[src/rtl/mult_div_unit_pkg.sv]
// mdu_pkg: shared definitions for the multiply/divide unit.
//   - operation encodings carried on the op port
//   - FSM state encoding
//   - default operand / HI-LO width
package mdu_pkg;

    localparam int MDU_WIDTH = 32;

    typedef enum logic [2:0] {
        MDU_MULT  = 3'b000,
        MDU_MULTU = 3'b001,
        MDU_DIV   = 3'b010,
        MDU_DIVU  = 3'b011,
        MDU_MTHI  = 3'b100,
        MDU_MTLO  = 3'b101
    } mdu_op_e;

    typedef enum logic [1:0] {
        IDLE = 2'b00,
        CALC = 2'b01,
        FIX  = 2'b10
    } mdu_state_e;

    // Signed variants (MULT, DIV) have op[0] clear.
    function automatic logic mdu_op_signed(input logic [2:0] op);
        return ~op[0];
    endfunction

endpackage

[src/rtl/mult_div_unit_sign_fix.sv]
// mdu_sign_fix: combinational conditional two's-complement negate.
// Used as |x| when neg_i is the operand's sign bit, and as the result
// sign correction when neg_i is the expected result sign.
//   val_i [W-1:0]  value to pass through or negate
//   neg_i          1 = negate
//   res_o [W-1:0]  result
module mdu_sign_fix #(
    parameter int W = 32
) (
    input  logic [W-1:0] val_i,
    input  logic         neg_i,
    output logic [W-1:0] res_o
);

    // Negate or pass through.
    always_comb begin
        if (neg_i) begin
            res_o = ~val_i + {{(W-1){1'b0}}, 1'b1};
        end else begin
            res_o = val_i;
        end
    end

endmodule

[src/rtl/mult_div_unit.sv]
// mult_div_unit: multi-cycle multiply/divide unit owning HI/LO.
// Multiply is shift-add on a 2*WIDTH accumulator, divide is restoring
// shift-subtract; both run on operand magnitudes and fix the sign at the end.
// Ports:
//   clk, rst_n        clock, asynchronous active-low reset
//   start, op         request pulse and op code (sampled only when idle)
//   reg1, reg2        multiplicand/dividend/MTHI-MTLO source, multiplier/divisor
//   busy, done        operation in flight, one-cycle result-written pulse
//   hi, lo            HI/LO registers
// Build option: MDU_EARLY_TERM_EN lets multiply leave CALC once the
// remaining multiplier bits are all zero (results identical, timing shorter).
module mult_div_unit
    import mdu_pkg::*;
#(
    parameter int WIDTH = MDU_WIDTH
) (
    input  logic             clk,
    input  logic             rst_n,
    input  logic             start,
    input  logic [2:0]       op,
    input  logic [WIDTH-1:0] reg1,
    input  logic [WIDTH-1:0] reg2,
    output logic             busy,
    output logic             done,
    output logic [WIDTH-1:0] hi,
    output logic [WIDTH-1:0] lo
);

    localparam int CNT_W = $clog2(WIDTH + 1);

    mdu_state_e           state_q, state_d;
    logic [CNT_W-1:0]     count_q, count_d;
    // Multiply: acc = partial product, opa = shifting multiplicand, opb = multiplier.
    // Divide:   acc = {remainder, dividend/quotient}, opa[WIDTH-1:0] = divisor.
    logic [2*WIDTH-1:0]   acc_q, acc_d;
    logic [2*WIDTH-1:0]   opa_q, opa_d;
    logic [WIDTH-1:0]     opb_q, opb_d;
    logic                 is_div_q, is_div_d;
    logic                 neg_res_q, neg_res_d;
    logic                 neg_rem_q, neg_rem_d;
    logic [WIDTH-1:0]     hi_q, hi_d, lo_q, lo_d;
    logic                 busy_q, busy_d, done_q, done_d;

    logic                 op_signed_s, a_neg_s, b_neg_s;
    logic [WIDTH-1:0]     a_mag_s, b_mag_s;
    logic [WIDTH:0]       div_shift_s;
    logic                 div_ge_s, div_zero_s;
    logic [WIDTH-1:0]     div_sub_s;
    logic                 calc_last_s, mul_last_s;
    logic [2*WIDTH-1:0]   prod_fix_s;
    logic [WIDTH-1:0]     quot_fix_s, rem_fix_s;

    assign op_signed_s = mdu_op_signed(op);
    assign a_neg_s     = op_signed_s & reg1[WIDTH-1];
    assign b_neg_s     = op_signed_s & reg2[WIDTH-1];

    mdu_sign_fix #(.W(WIDTH))     u_abs_a    (.val_i(reg1),                  .neg_i(a_neg_s),   .res_o(a_mag_s));
    mdu_sign_fix #(.W(WIDTH))     u_abs_b    (.val_i(reg2),                  .neg_i(b_neg_s),   .res_o(b_mag_s));
    mdu_sign_fix #(.W(2*WIDTH))   u_fix_prod (.val_i(acc_q),                 .neg_i(neg_res_q), .res_o(prod_fix_s));
    mdu_sign_fix #(.W(WIDTH))     u_fix_quot (.val_i(acc_q[WIDTH-1:0]),      .neg_i(neg_res_q), .res_o(quot_fix_s));
    mdu_sign_fix #(.W(WIDTH))     u_fix_rem  (.val_i(acc_q[2*WIDTH-1:WIDTH]), .neg_i(neg_rem_q), .res_o(rem_fix_s));

    // Restoring step: remainder shifted left with the next dividend bit.
    // The subtraction only matters when it does not borrow, so WIDTH bits suffice.
    assign div_shift_s = {acc_q[2*WIDTH-1:WIDTH], acc_q[WIDTH-1]};
    assign div_ge_s    = (div_shift_s >= {1'b0, opa_q[WIDTH-1:0]});
    assign div_sub_s   = div_shift_s[WIDTH-1:0] - opa_q[WIDTH-1:0];
    // With a zero divisor every step succeeds: the remainder ends up holding
    // the dividend magnitude, so only the quotient needs forcing.
    assign div_zero_s  = (opa_q[WIDTH-1:0] == {WIDTH{1'b0}});

    assign calc_last_s = (count_q == CNT_W'(WIDTH - 1));
`ifdef MDU_EARLY_TERM_EN
    // Multiplier has no set bits left after this edge's shift.
    assign mul_last_s  = (opb_q[WIDTH-1:1] == {(WIDTH-1){1'b0}});
`else
    assign mul_last_s  = 1'b0;
`endif

    // Next-state and datapath update.
    always_comb begin
        state_d   = state_q;
        count_d   = count_q;
        acc_d     = acc_q;
        opa_d     = opa_q;
        opb_d     = opb_q;
        is_div_d  = is_div_q;
        neg_res_d = neg_res_q;
        neg_rem_d = neg_rem_q;
        hi_d      = hi_q;
        lo_d      = lo_q;
        busy_d    = busy_q;
        done_d    = 1'b0;
        case (state_q)
            IDLE: begin
                if (start) begin
                    case (op)
                        MDU_MULT, MDU_MULTU: begin
                            opa_d     = {{WIDTH{1'b0}}, a_mag_s};
                            opb_d     = b_mag_s;
                            acc_d     = {(2*WIDTH){1'b0}};
                            is_div_d  = 1'b0;
                            neg_res_d = a_neg_s ^ b_neg_s;
                            neg_rem_d = 1'b0;
                            count_d   = {CNT_W{1'b0}};
                            busy_d    = 1'b1;
                            state_d   = CALC;
                        end
                        MDU_DIV, MDU_DIVU: begin
                            opa_d     = {{WIDTH{1'b0}}, b_mag_s};
                            opb_d     = {WIDTH{1'b0}};
                            acc_d     = {{WIDTH{1'b0}}, a_mag_s};
                            is_div_d  = 1'b1;
                            neg_res_d = a_neg_s ^ b_neg_s;
                            neg_rem_d = a_neg_s;
                            count_d   = {CNT_W{1'b0}};
                            busy_d    = 1'b1;
                            state_d   = CALC;
                        end
                        MDU_MTHI: hi_d = reg1;
                        MDU_MTLO: lo_d = reg1;
                        default: ;
                    endcase
                end else begin
                    state_d = IDLE;
                end
            end
            CALC: begin
                count_d = count_q + CNT_W'(1);
                if (is_div_q) begin
                    if (div_ge_s) begin
                        acc_d = {div_sub_s, acc_q[WIDTH-2:0], 1'b1};
                    end else begin
                        acc_d = {div_shift_s[WIDTH-1:0], acc_q[WIDTH-2:0], 1'b0};
                    end
                end else begin
                    if (opb_q[0]) begin
                        acc_d = acc_q + opa_q;
                    end else begin
                        acc_d = acc_q;
                    end
                    opa_d = opa_q << 1;
                    opb_d = opb_q >> 1;
                end
                if (calc_last_s || (!is_div_q && mul_last_s)) begin
                    state_d = FIX;
                end else begin
                    state_d = CALC;
                end
            end
            FIX: begin
                if (is_div_q) begin
                    hi_d = rem_fix_s;
                    lo_d = div_zero_s ? {WIDTH{1'b1}} : quot_fix_s;
                end else begin
                    hi_d = prod_fix_s[2*WIDTH-1:WIDTH];
                    lo_d = prod_fix_s[WIDTH-1:0];
                end
                done_d  = 1'b1;
                busy_d  = 1'b0;
                state_d = IDLE;
            end
            default: begin
                busy_d  = 1'b0;
                state_d = IDLE;
            end
        endcase
    end

    // State and datapath registers; reset aborts any operation in flight.
    always_ff @(posedge clk or negedge rst_n) begin
        if (!rst_n) begin
            state_q   <= IDLE;
            count_q   <= {CNT_W{1'b0}};
            acc_q     <= {(2*WIDTH){1'b0}};
            opa_q     <= {(2*WIDTH){1'b0}};
            opb_q     <= {WIDTH{1'b0}};
            is_div_q  <= 1'b0;
            neg_res_q <= 1'b0;
            neg_rem_q <= 1'b0;
            hi_q      <= {WIDTH{1'b0}};
            lo_q      <= {WIDTH{1'b0}};
            busy_q    <= 1'b0;
            done_q    <= 1'b0;
        end else begin
            state_q   <= state_d;
            count_q   <= count_d;
            acc_q     <= acc_d;
            opa_q     <= opa_d;
            opb_q     <= opb_d;
            is_div_q  <= is_div_d;
            neg_res_q <= neg_res_d;
            neg_rem_q <= neg_rem_d;
            hi_q      <= hi_d;
            lo_q      <= lo_d;
            busy_q    <= busy_d;
            done_q    <= done_d;
        end
    end

    assign busy = busy_q;
    assign done = done_q;
    assign hi   = hi_q;
    assign lo   = lo_q;

endmodule

[config.mk]
export PLATFORM = ihp-sg13g2
export DESIGN_NAME = mult_div_unit
export DESIGN_NICKNAME = d
export VERILOG_FILES = /design/src/rtl/mult_div_unit_pkg.sv /design/src/rtl/mult_div_unit_sign_fix.sv /design/src/rtl/mult_div_unit.sv
export SDC_FILE = /design/constraint.sdc
export NUM_CORES = 1
export LEC_CHECK = 0
export ABC_AREA = 1
export BUFFER_PORTS_ARGS = -buffer_cell sg13g2_buf_2
export CORE_AREA = 18 18 242 300
export CTS_CLUSTER_SIZE = 8
export DETAILED_ROUTE_END_ITERATION = 6
export DIE_AREA = 0 0 260 318
export PLACE_DENSITY = 0.74
export RECOVER_POWER = 25
export SYNTH_ARGS = -nofsm -noshare
export SYNTH_HDL_FRONTEND = slang
export SYNTH_SLANG_ARGS = --single-unit
[constraint.sdc]
create_clock -name clk -period 6.6 [get_ports clk]
set_clock_uncertainty 0.15 [all_clocks]
set_input_delay 1.98 -clock clk [delete_from_list [all_inputs] [get_ports clk]]
set_output_delay 1.98 -clock clk [all_outputs]
set_load 0.03 [all_outputs]
==> results of run 1 <==
-- layout make-up --
class / instances / share of cell area
flip-flops and latches: 237 / 0.318
multi-input cells: 2000 / 0.501
clock buffers: 42 / 0.0515
repair buffers: 337 / 0.0709
inverters: 386 / 0.0591
-- final timing paths --
check	from	to	slack [ns]
setup / recovery	reg1[0]	acc_q[31]	1.17
hold / removal	count_q[5]	state_q[1]	0.14
setup reg to reg	acc_q[0]	hi[19]	2.00
hold reg to reg	count_q[5]	state_q[1]	0.14
max in group asynchronous	rst_n	opa_q[36]	3.12
min in group asynchronous	rst_n	lo[26]	1.92
-- state kept, by name, indices dropped and copies added, names as in the netlist --
register and count:
hi 32, acc_q 64, done 1, opa_q 64, lo 32, neg_rem_q 1
opb_q 32, state_q 2, busy 1, is_div_q 1, neg_res_q 1, count_q 6
-- power by group --
| group | switching [mW] | internal, mW |
|---|---|---|
| combinational | 2.90 | 1.54 |
| clock | 0.477 | 0.915 |
| sequential | 0.519 | 2.87 |
| total | 3.90 | 5.33 |
-- worst max-delay path: cells and delay by family --
kind	cells	cell delay [ns]
buf+inv	10	0.60
compound gates	4	0.36
simple gates	23	2.46
-- synth_stat cells (2+ instances only) --
master    number
nand4_1       14
xnor2_1      125
xor2_1        27
nand2b_1      48
buf_8          3
buf_1        183
nor2_1       321
inv_1        374
nor2b_1       53
nor3_1        29
dfrbpq_1     237
nand2_1      476
nand2_2        8
a21o_1        15
inv_2          8
nor4_1         9
nor2_2        12
a22oi_1      160
and2_1        12
and3_1         6
a221oi_1      45
nor3_2         2
buf_4          8
inv_8          3
buf_2         30
nand3b_1      14
nand3_1      121
o21ai_1      226
a21oi_1      274
-- layer usage --
metal,up-vias,global-route usage,wire [um]
Metal4,18,0.0256,11100
Metal2,9404,0.370,45000
Metal3,1222,0.195,35400
Metal1,9765,-,-
Metal5,-,0,120
-- logic make-up (layout without fill, tap and decap cells) --
logic type,after synthesis,in the layout
and+or+nand+nor,1128,1128
AOI/OAI and AO/OA,720,720
buffers and inverters,611,765
DFF,237,237
xor gates and xnor gates,152,152
==> impl_metrics.env, run 1 <==
export IMPL_status="finished, final reports clean"
export IMPL_antenna_found_initial=0
export IMPL_num_io_pins=136
export IMPL_power_density_nw_per_um2=252
export IMPL_drv_fanout=0
export IMPL_synth_compound_area_share=0.210
export IMPL_relSlewSlack=0.523
export IMPL_postCtsSetupBuffers=0
export IMPL_worstPathRequired_ns=6.59
export IMPL_grt_max_degree=9
export IMPL_drt_antenna_violating_nets=0
export IMPL_setup_tns_final_ns=0
export IMPL_worst_pin_slew_ns=1.20
export IMPL_cts_root_buf="buf_16"
export IMPL_cts_buffer_depth=3
export IMPL_die_width_um=260
export IMPL_cts_resized_gates=0
export IMPL_synthesis_nets=2918
export IMPL_dieArea_sq_um=82700
export IMPL_start_kind="input pin"
export IMPL_overflow=0
export IMPL_nNetsFinal=3071
export IMPL_dpl_cell_area_sq_um=34800
export IMPL_grt_util_all_layers=0.142
export IMPL_antenna_cells=0
export IMPL_layout_min_cycle_time_ns=5.43
export IMPL_power_mw=9.22
export IMPL_fmax_mhz=184
export IMPL_min_period_over_period=0.823
export IMPL_critPathMaxStageDelay_ns=0.17
export IMPL_rsz0062_at_grt="no"
export IMPL_fin_util=0.584
export IMPL_clkSinkCount=237
export IMPL_arrival_ns=5.42
export IMPL_yosysTopAreaCellShare=0.343
export IMPL_cp_max_fo=5
export IMPL_synth_xor_area_frac=0.0651
export IMPL_grt_pass1_vias=18700
export IMPL_hold_slack_ns=0.140
export IMPL_clk_latency_ns=0.27
export IMPL_ys_warnings_count=1
export IMPL_place_congestion=0.570
export IMPL_multiInputGateArea_sq_um=18300
export IMPL_setup_ws_ns=1.17
export IMPL_cts_tree="built"
export IMPL_syn_to_final_growth_pct=7.79
export IMPL_path_clk_slew_ns=0.02
export IMPL_hold_depth=1
export IMPL_path_common_cell="nor2_1"
export IMPL_path_class="in -> reg"
export IMPL_drv_slew=0
export IMPL_dp_cells=2960
export IMPL_cts_htree_levels=3
export IMPL_vdd_ir_drop_max_uv=10700
export IMPL_ys_seq_elements=237
export IMPL_hold_path_class="reg -> reg"
export IMPL_synth_simple_area_share=0.265
export IMPL_layout_drive_gt1_share=0.0526
export IMPL_place_hpwl_um=75400
export IMPL_setup_viol_count_final=0
export IMPL_instances_no_fill=3002
export IMPL_fill_cells=3582
export IMPL_core_area_sq_um=62600
export IMPL_ys_seq_area_frac=0.343
export IMPL_cp_end_kind="flop"
export IMPL_tap_cells=0
export IMPL_grt_pass1_wl_um=137000
export IMPL_die_h_um=318
export IMPL_synth_ff_type="dfrbpq_1"
export IMPL_synthMuxAreaShare=0
export IMPL_initial_core_util=0.542
export IMPL_wl_um=91600
export IMPL_stdcell_area_sq_um=36500
export IMPL_via_per_inst=6.80
export IMPL_hold_buffers=0
export IMPL_drc=0
export IMPL_hold_violations=0
export IMPL_p_leak_nw=1790
export IMPL_drtIter0Drc=1869
export IMPL_synth_comb_area_leader="simple AND/OR/NAND/NOR gates"
export IMPL_maxCapViolations=0
export IMPL_cts_buffers=39
export IMPL_syn_area_per_cell_sq_um=11.9
export IMPL_wl_per_cell_um=30.5
export IMPL_syn_inst=2848
export IMPL_portBuffers=135
export IMPL_final_cell_mix="nand2_1 (476), inv_1 (374), nor2_1 (321)"
export IMPL_syn_cell_area_sq_um=33900
export IMPL_ff2ff_path_depth=40
export IMPL_yosys_top_cells_area="dfrbpq_1 (34%), nand2_1 (10%), a21oi_1 (7.3%), nor2_1 (6.9%), o21ai_1 (6.0%)"
export IMPL_final_common_cell="nand2_1"
export IMPL_final_seq_area_sq_um=11600
export IMPL_drtPass1Iterations=7
export IMPL_num_vias=20400
export IMPL_yosysUniqueCellTypes=34
export IMPL_slowest_stage="nand3_1"
export IMPL_synth_top_area_cell="dfrbpq_1"
export IMPL_num_rows=74
export IMPL_post_place_ws_ns=1.01
Note: power is estimated with default switching activity, not from simulation.
==> inputs of run 2 (changes only) <==
--- a/config.mk
+++ b/config.mk
@@ -11,7 +11,7 @@
 export CTS_CLUSTER_SIZE = 8
 export DETAILED_ROUTE_END_ITERATION = 6
 export DIE_AREA = 0 0 260 318
-export PLACE_DENSITY = 0.74
+export PLACE_DENSITY = 0.77
 export RECOVER_POWER = 25
 export SYNTH_ARGS = -nofsm -noshare
 export SYNTH_HDL_FRONTEND = slang
==> constraint.sdc (replaced) <==
create_clock -name clk -period 4.5 [get_ports clk]
set_clock_uncertainty 0.15 [all_clocks]
set_input_delay 1.35 -clock clk [delete_from_list [all_inputs] [get_ports clk]]
set_output_delay 1.35 -clock clk [all_outputs]
set_load 0.03 [all_outputs]
==> run 2 against run 1 <==
Total power rose by 48%. Clock power rose by 45%. Sequential cell count did not move. Hold slack got worse by 0.013 ns. Largest cell class unchanged. The run now ends with negative setup slack unresolved. Critical endpoint is now lo[23].
==> impl_metrics.env, run 2 (synthesized netlist as in run 1, its figures left out) <==
export IMPL_grt_max_degree=9
export IMPL_stdcell_area_sq_um=37800
export IMPL_num_io_pins=136
export IMPL_antenna_cells=0
export IMPL_layout_min_cycle_time_ns=4.53
export IMPL_wl_um=92600
export IMPL_core_area_sq_um=62600
export IMPL_cts_root_buf="buf_16"
export IMPL_drtPass1Iterations=5
export IMPL_cts_buffer_depth=3
export IMPL_power_density_nw_per_um2=360
export IMPL_p_leak_nw=1750
export IMPL_cts_htree_levels=3
export IMPL_worstReg2RegStart="acc_q[1]"
export IMPL_via_per_inst=6.77
export IMPL_tap_cells=0
export IMPL_nNetsFinal=3209
export IMPL_drtIter0Drc=2094
export IMPL_grt_util_all_layers=0.140
export IMPL_rsz0062_at_grt="yes"
export IMPL_final_common_cell="nand2_1"
export IMPL_violations="negative setup slack"
export IMPL_clk_latency_ns=0.27
export IMPL_num_rows=74
export IMPL_reg_top3="acc_q: 64 flops, opa_q: 64 flops"
export IMPL_num_vias=21300
export IMPL_setup_tns_final_ns=-0.0313
export IMPL_setup_ws_ns=-0.0313
export IMPL_hold_path_class="reg -> reg"
export IMPL_path_clk_slew_ns=0.02
export IMPL_syn_to_final_growth_pct=11.6
export IMPL_slowest_stage="dfrbpq_2"
export IMPL_clkSinkCount=237
export IMPL_vdd_ir_drop_max_uv=10900
export IMPL_path_class="reg -> reg"
export IMPL_die_width_um=260
export IMPL_crit_path_start="acc_q[1]"
export IMPL_worstPathRequired_ns=4.49
export IMPL_layout_drive_gt1_share=0.0720
export IMPL_arrival_ns=4.52
export IMPL_fill_cells=3442
export IMPL_cp_end_kind="flop"
export IMPL_grt_pass1_vias=18800
export IMPL_cts_buffers=39
export IMPL_critPathMaxStageDelay_ns=0.22
export IMPL_start_kind="flop"
export IMPL_overflow=0
export IMPL_relSlewSlack=0.774
export IMPL_worst_pin_slew_ns=0.567
export IMPL_final_cell_mix="nand2_1 (469), buf_1 (371), inv_1 (366)"
export IMPL_initial_core_util=0.542
export IMPL_hold_violations=0
export IMPL_power_mw=13.6
export IMPL_dp_cells=2993
export IMPL_fmax_mhz=221
export IMPL_drv_slew=0
export IMPL_status="finished with violations"
export IMPL_drv_fanout=0
export IMPL_dpl_cell_area_sq_um=35000
export IMPL_cts_tree="built"
export IMPL_grt_pass1_wl_um=135000
export IMPL_antenna_found_initial=0
export IMPL_drt_antenna_violating_nets=0
export IMPL_portBuffers=135
export IMPL_path_common_cell="buf_1"
export IMPL_min_period_over_period=1.01
export IMPL_cp_max_fo=5
export IMPL_place_congestion=0.585
export IMPL_hold_slack_ns=0.127
export IMPL_dieArea_sq_um=82700
export IMPL_drc=0
export IMPL_worstHoldStart="count_q[5]"
export IMPL_setup_viol_count_final=1
export IMPL_die_h_um=318
export IMPL_instances_no_fill=3140
export IMPL_place_hpwl_um=74400
export IMPL_maxCapViolations=0
export IMPL_wl_per_cell_um=29.5
run 2: report_power, final:
part           total (mW)  internal [mW]  switching [mW]
combinational        6.63           2.34            4.29
sequential           4.99           4.21           0.774
clock                2.02           1.34           0.678
total                13.6           7.89            5.74
run 2: critical path: cells and delay by family (launching register included):
family	cells	cell delay, ns
AO/OA/AOI/OAI	1	0.13
AND/OR/NAND/NOR	19	1.94
buffers and inverters	30	1.97
flip-flops	1	0.22
run 2: path summary, 6_finish.rpt:
check | to | slack, ns | cells after the start
worst min-delay path | state_q[1] | 0.13 | 1
worst min register to register | state_q[1] | 0.13 | 1
worst max register to register | lo[23] | -0.03 | 50
worst max-delay path | lo[23] | -0.03 | 50
min in group asynchronous | opa_q[57] | 1.57 | 2
max in group asynchronous | opb_q[6] | 1.75 | 5
run 2: cell type report:
type,count,area (sq um),share of cell area
timing repair buffer,475,3720,0.0984
clock buffer,42,1880,0.0498
multi-input combinational,2000,18400,0.487
inverter,386,2180,0.0576
sequential,237,11600,0.307
run 2: routing by layer:
metal,wire length [um],part of all wire,GRT usage,vias to the layer above
Metal1,-,-,-,10000
Metal2,44900,0.48,0.368,9693
Metal3,34800,0.38,0.187,1487
Metal4,12800,0.14,0.0282,30
Metal5,167,0.0018,0,-
run 2: what timing repair did:
action | in CTS | in global routing
hold buffers | 0 | 0
setup buffers | 0 | 105
resized for setup | 0 | 50
hold endpoints to repair | 0 | 0
endpoints found under the setup margin | 0 | 42
run 2: per-stage QoR:
stage                     setup slack (ns)   util
after CTS                           0.0875  0.590
after global routing                -0.268  0.605
final                              -0.0313  0.605
after global placement             -0.0979  0.560
after floorplan                      0.124      -
after detailed placement            -0.204  0.560
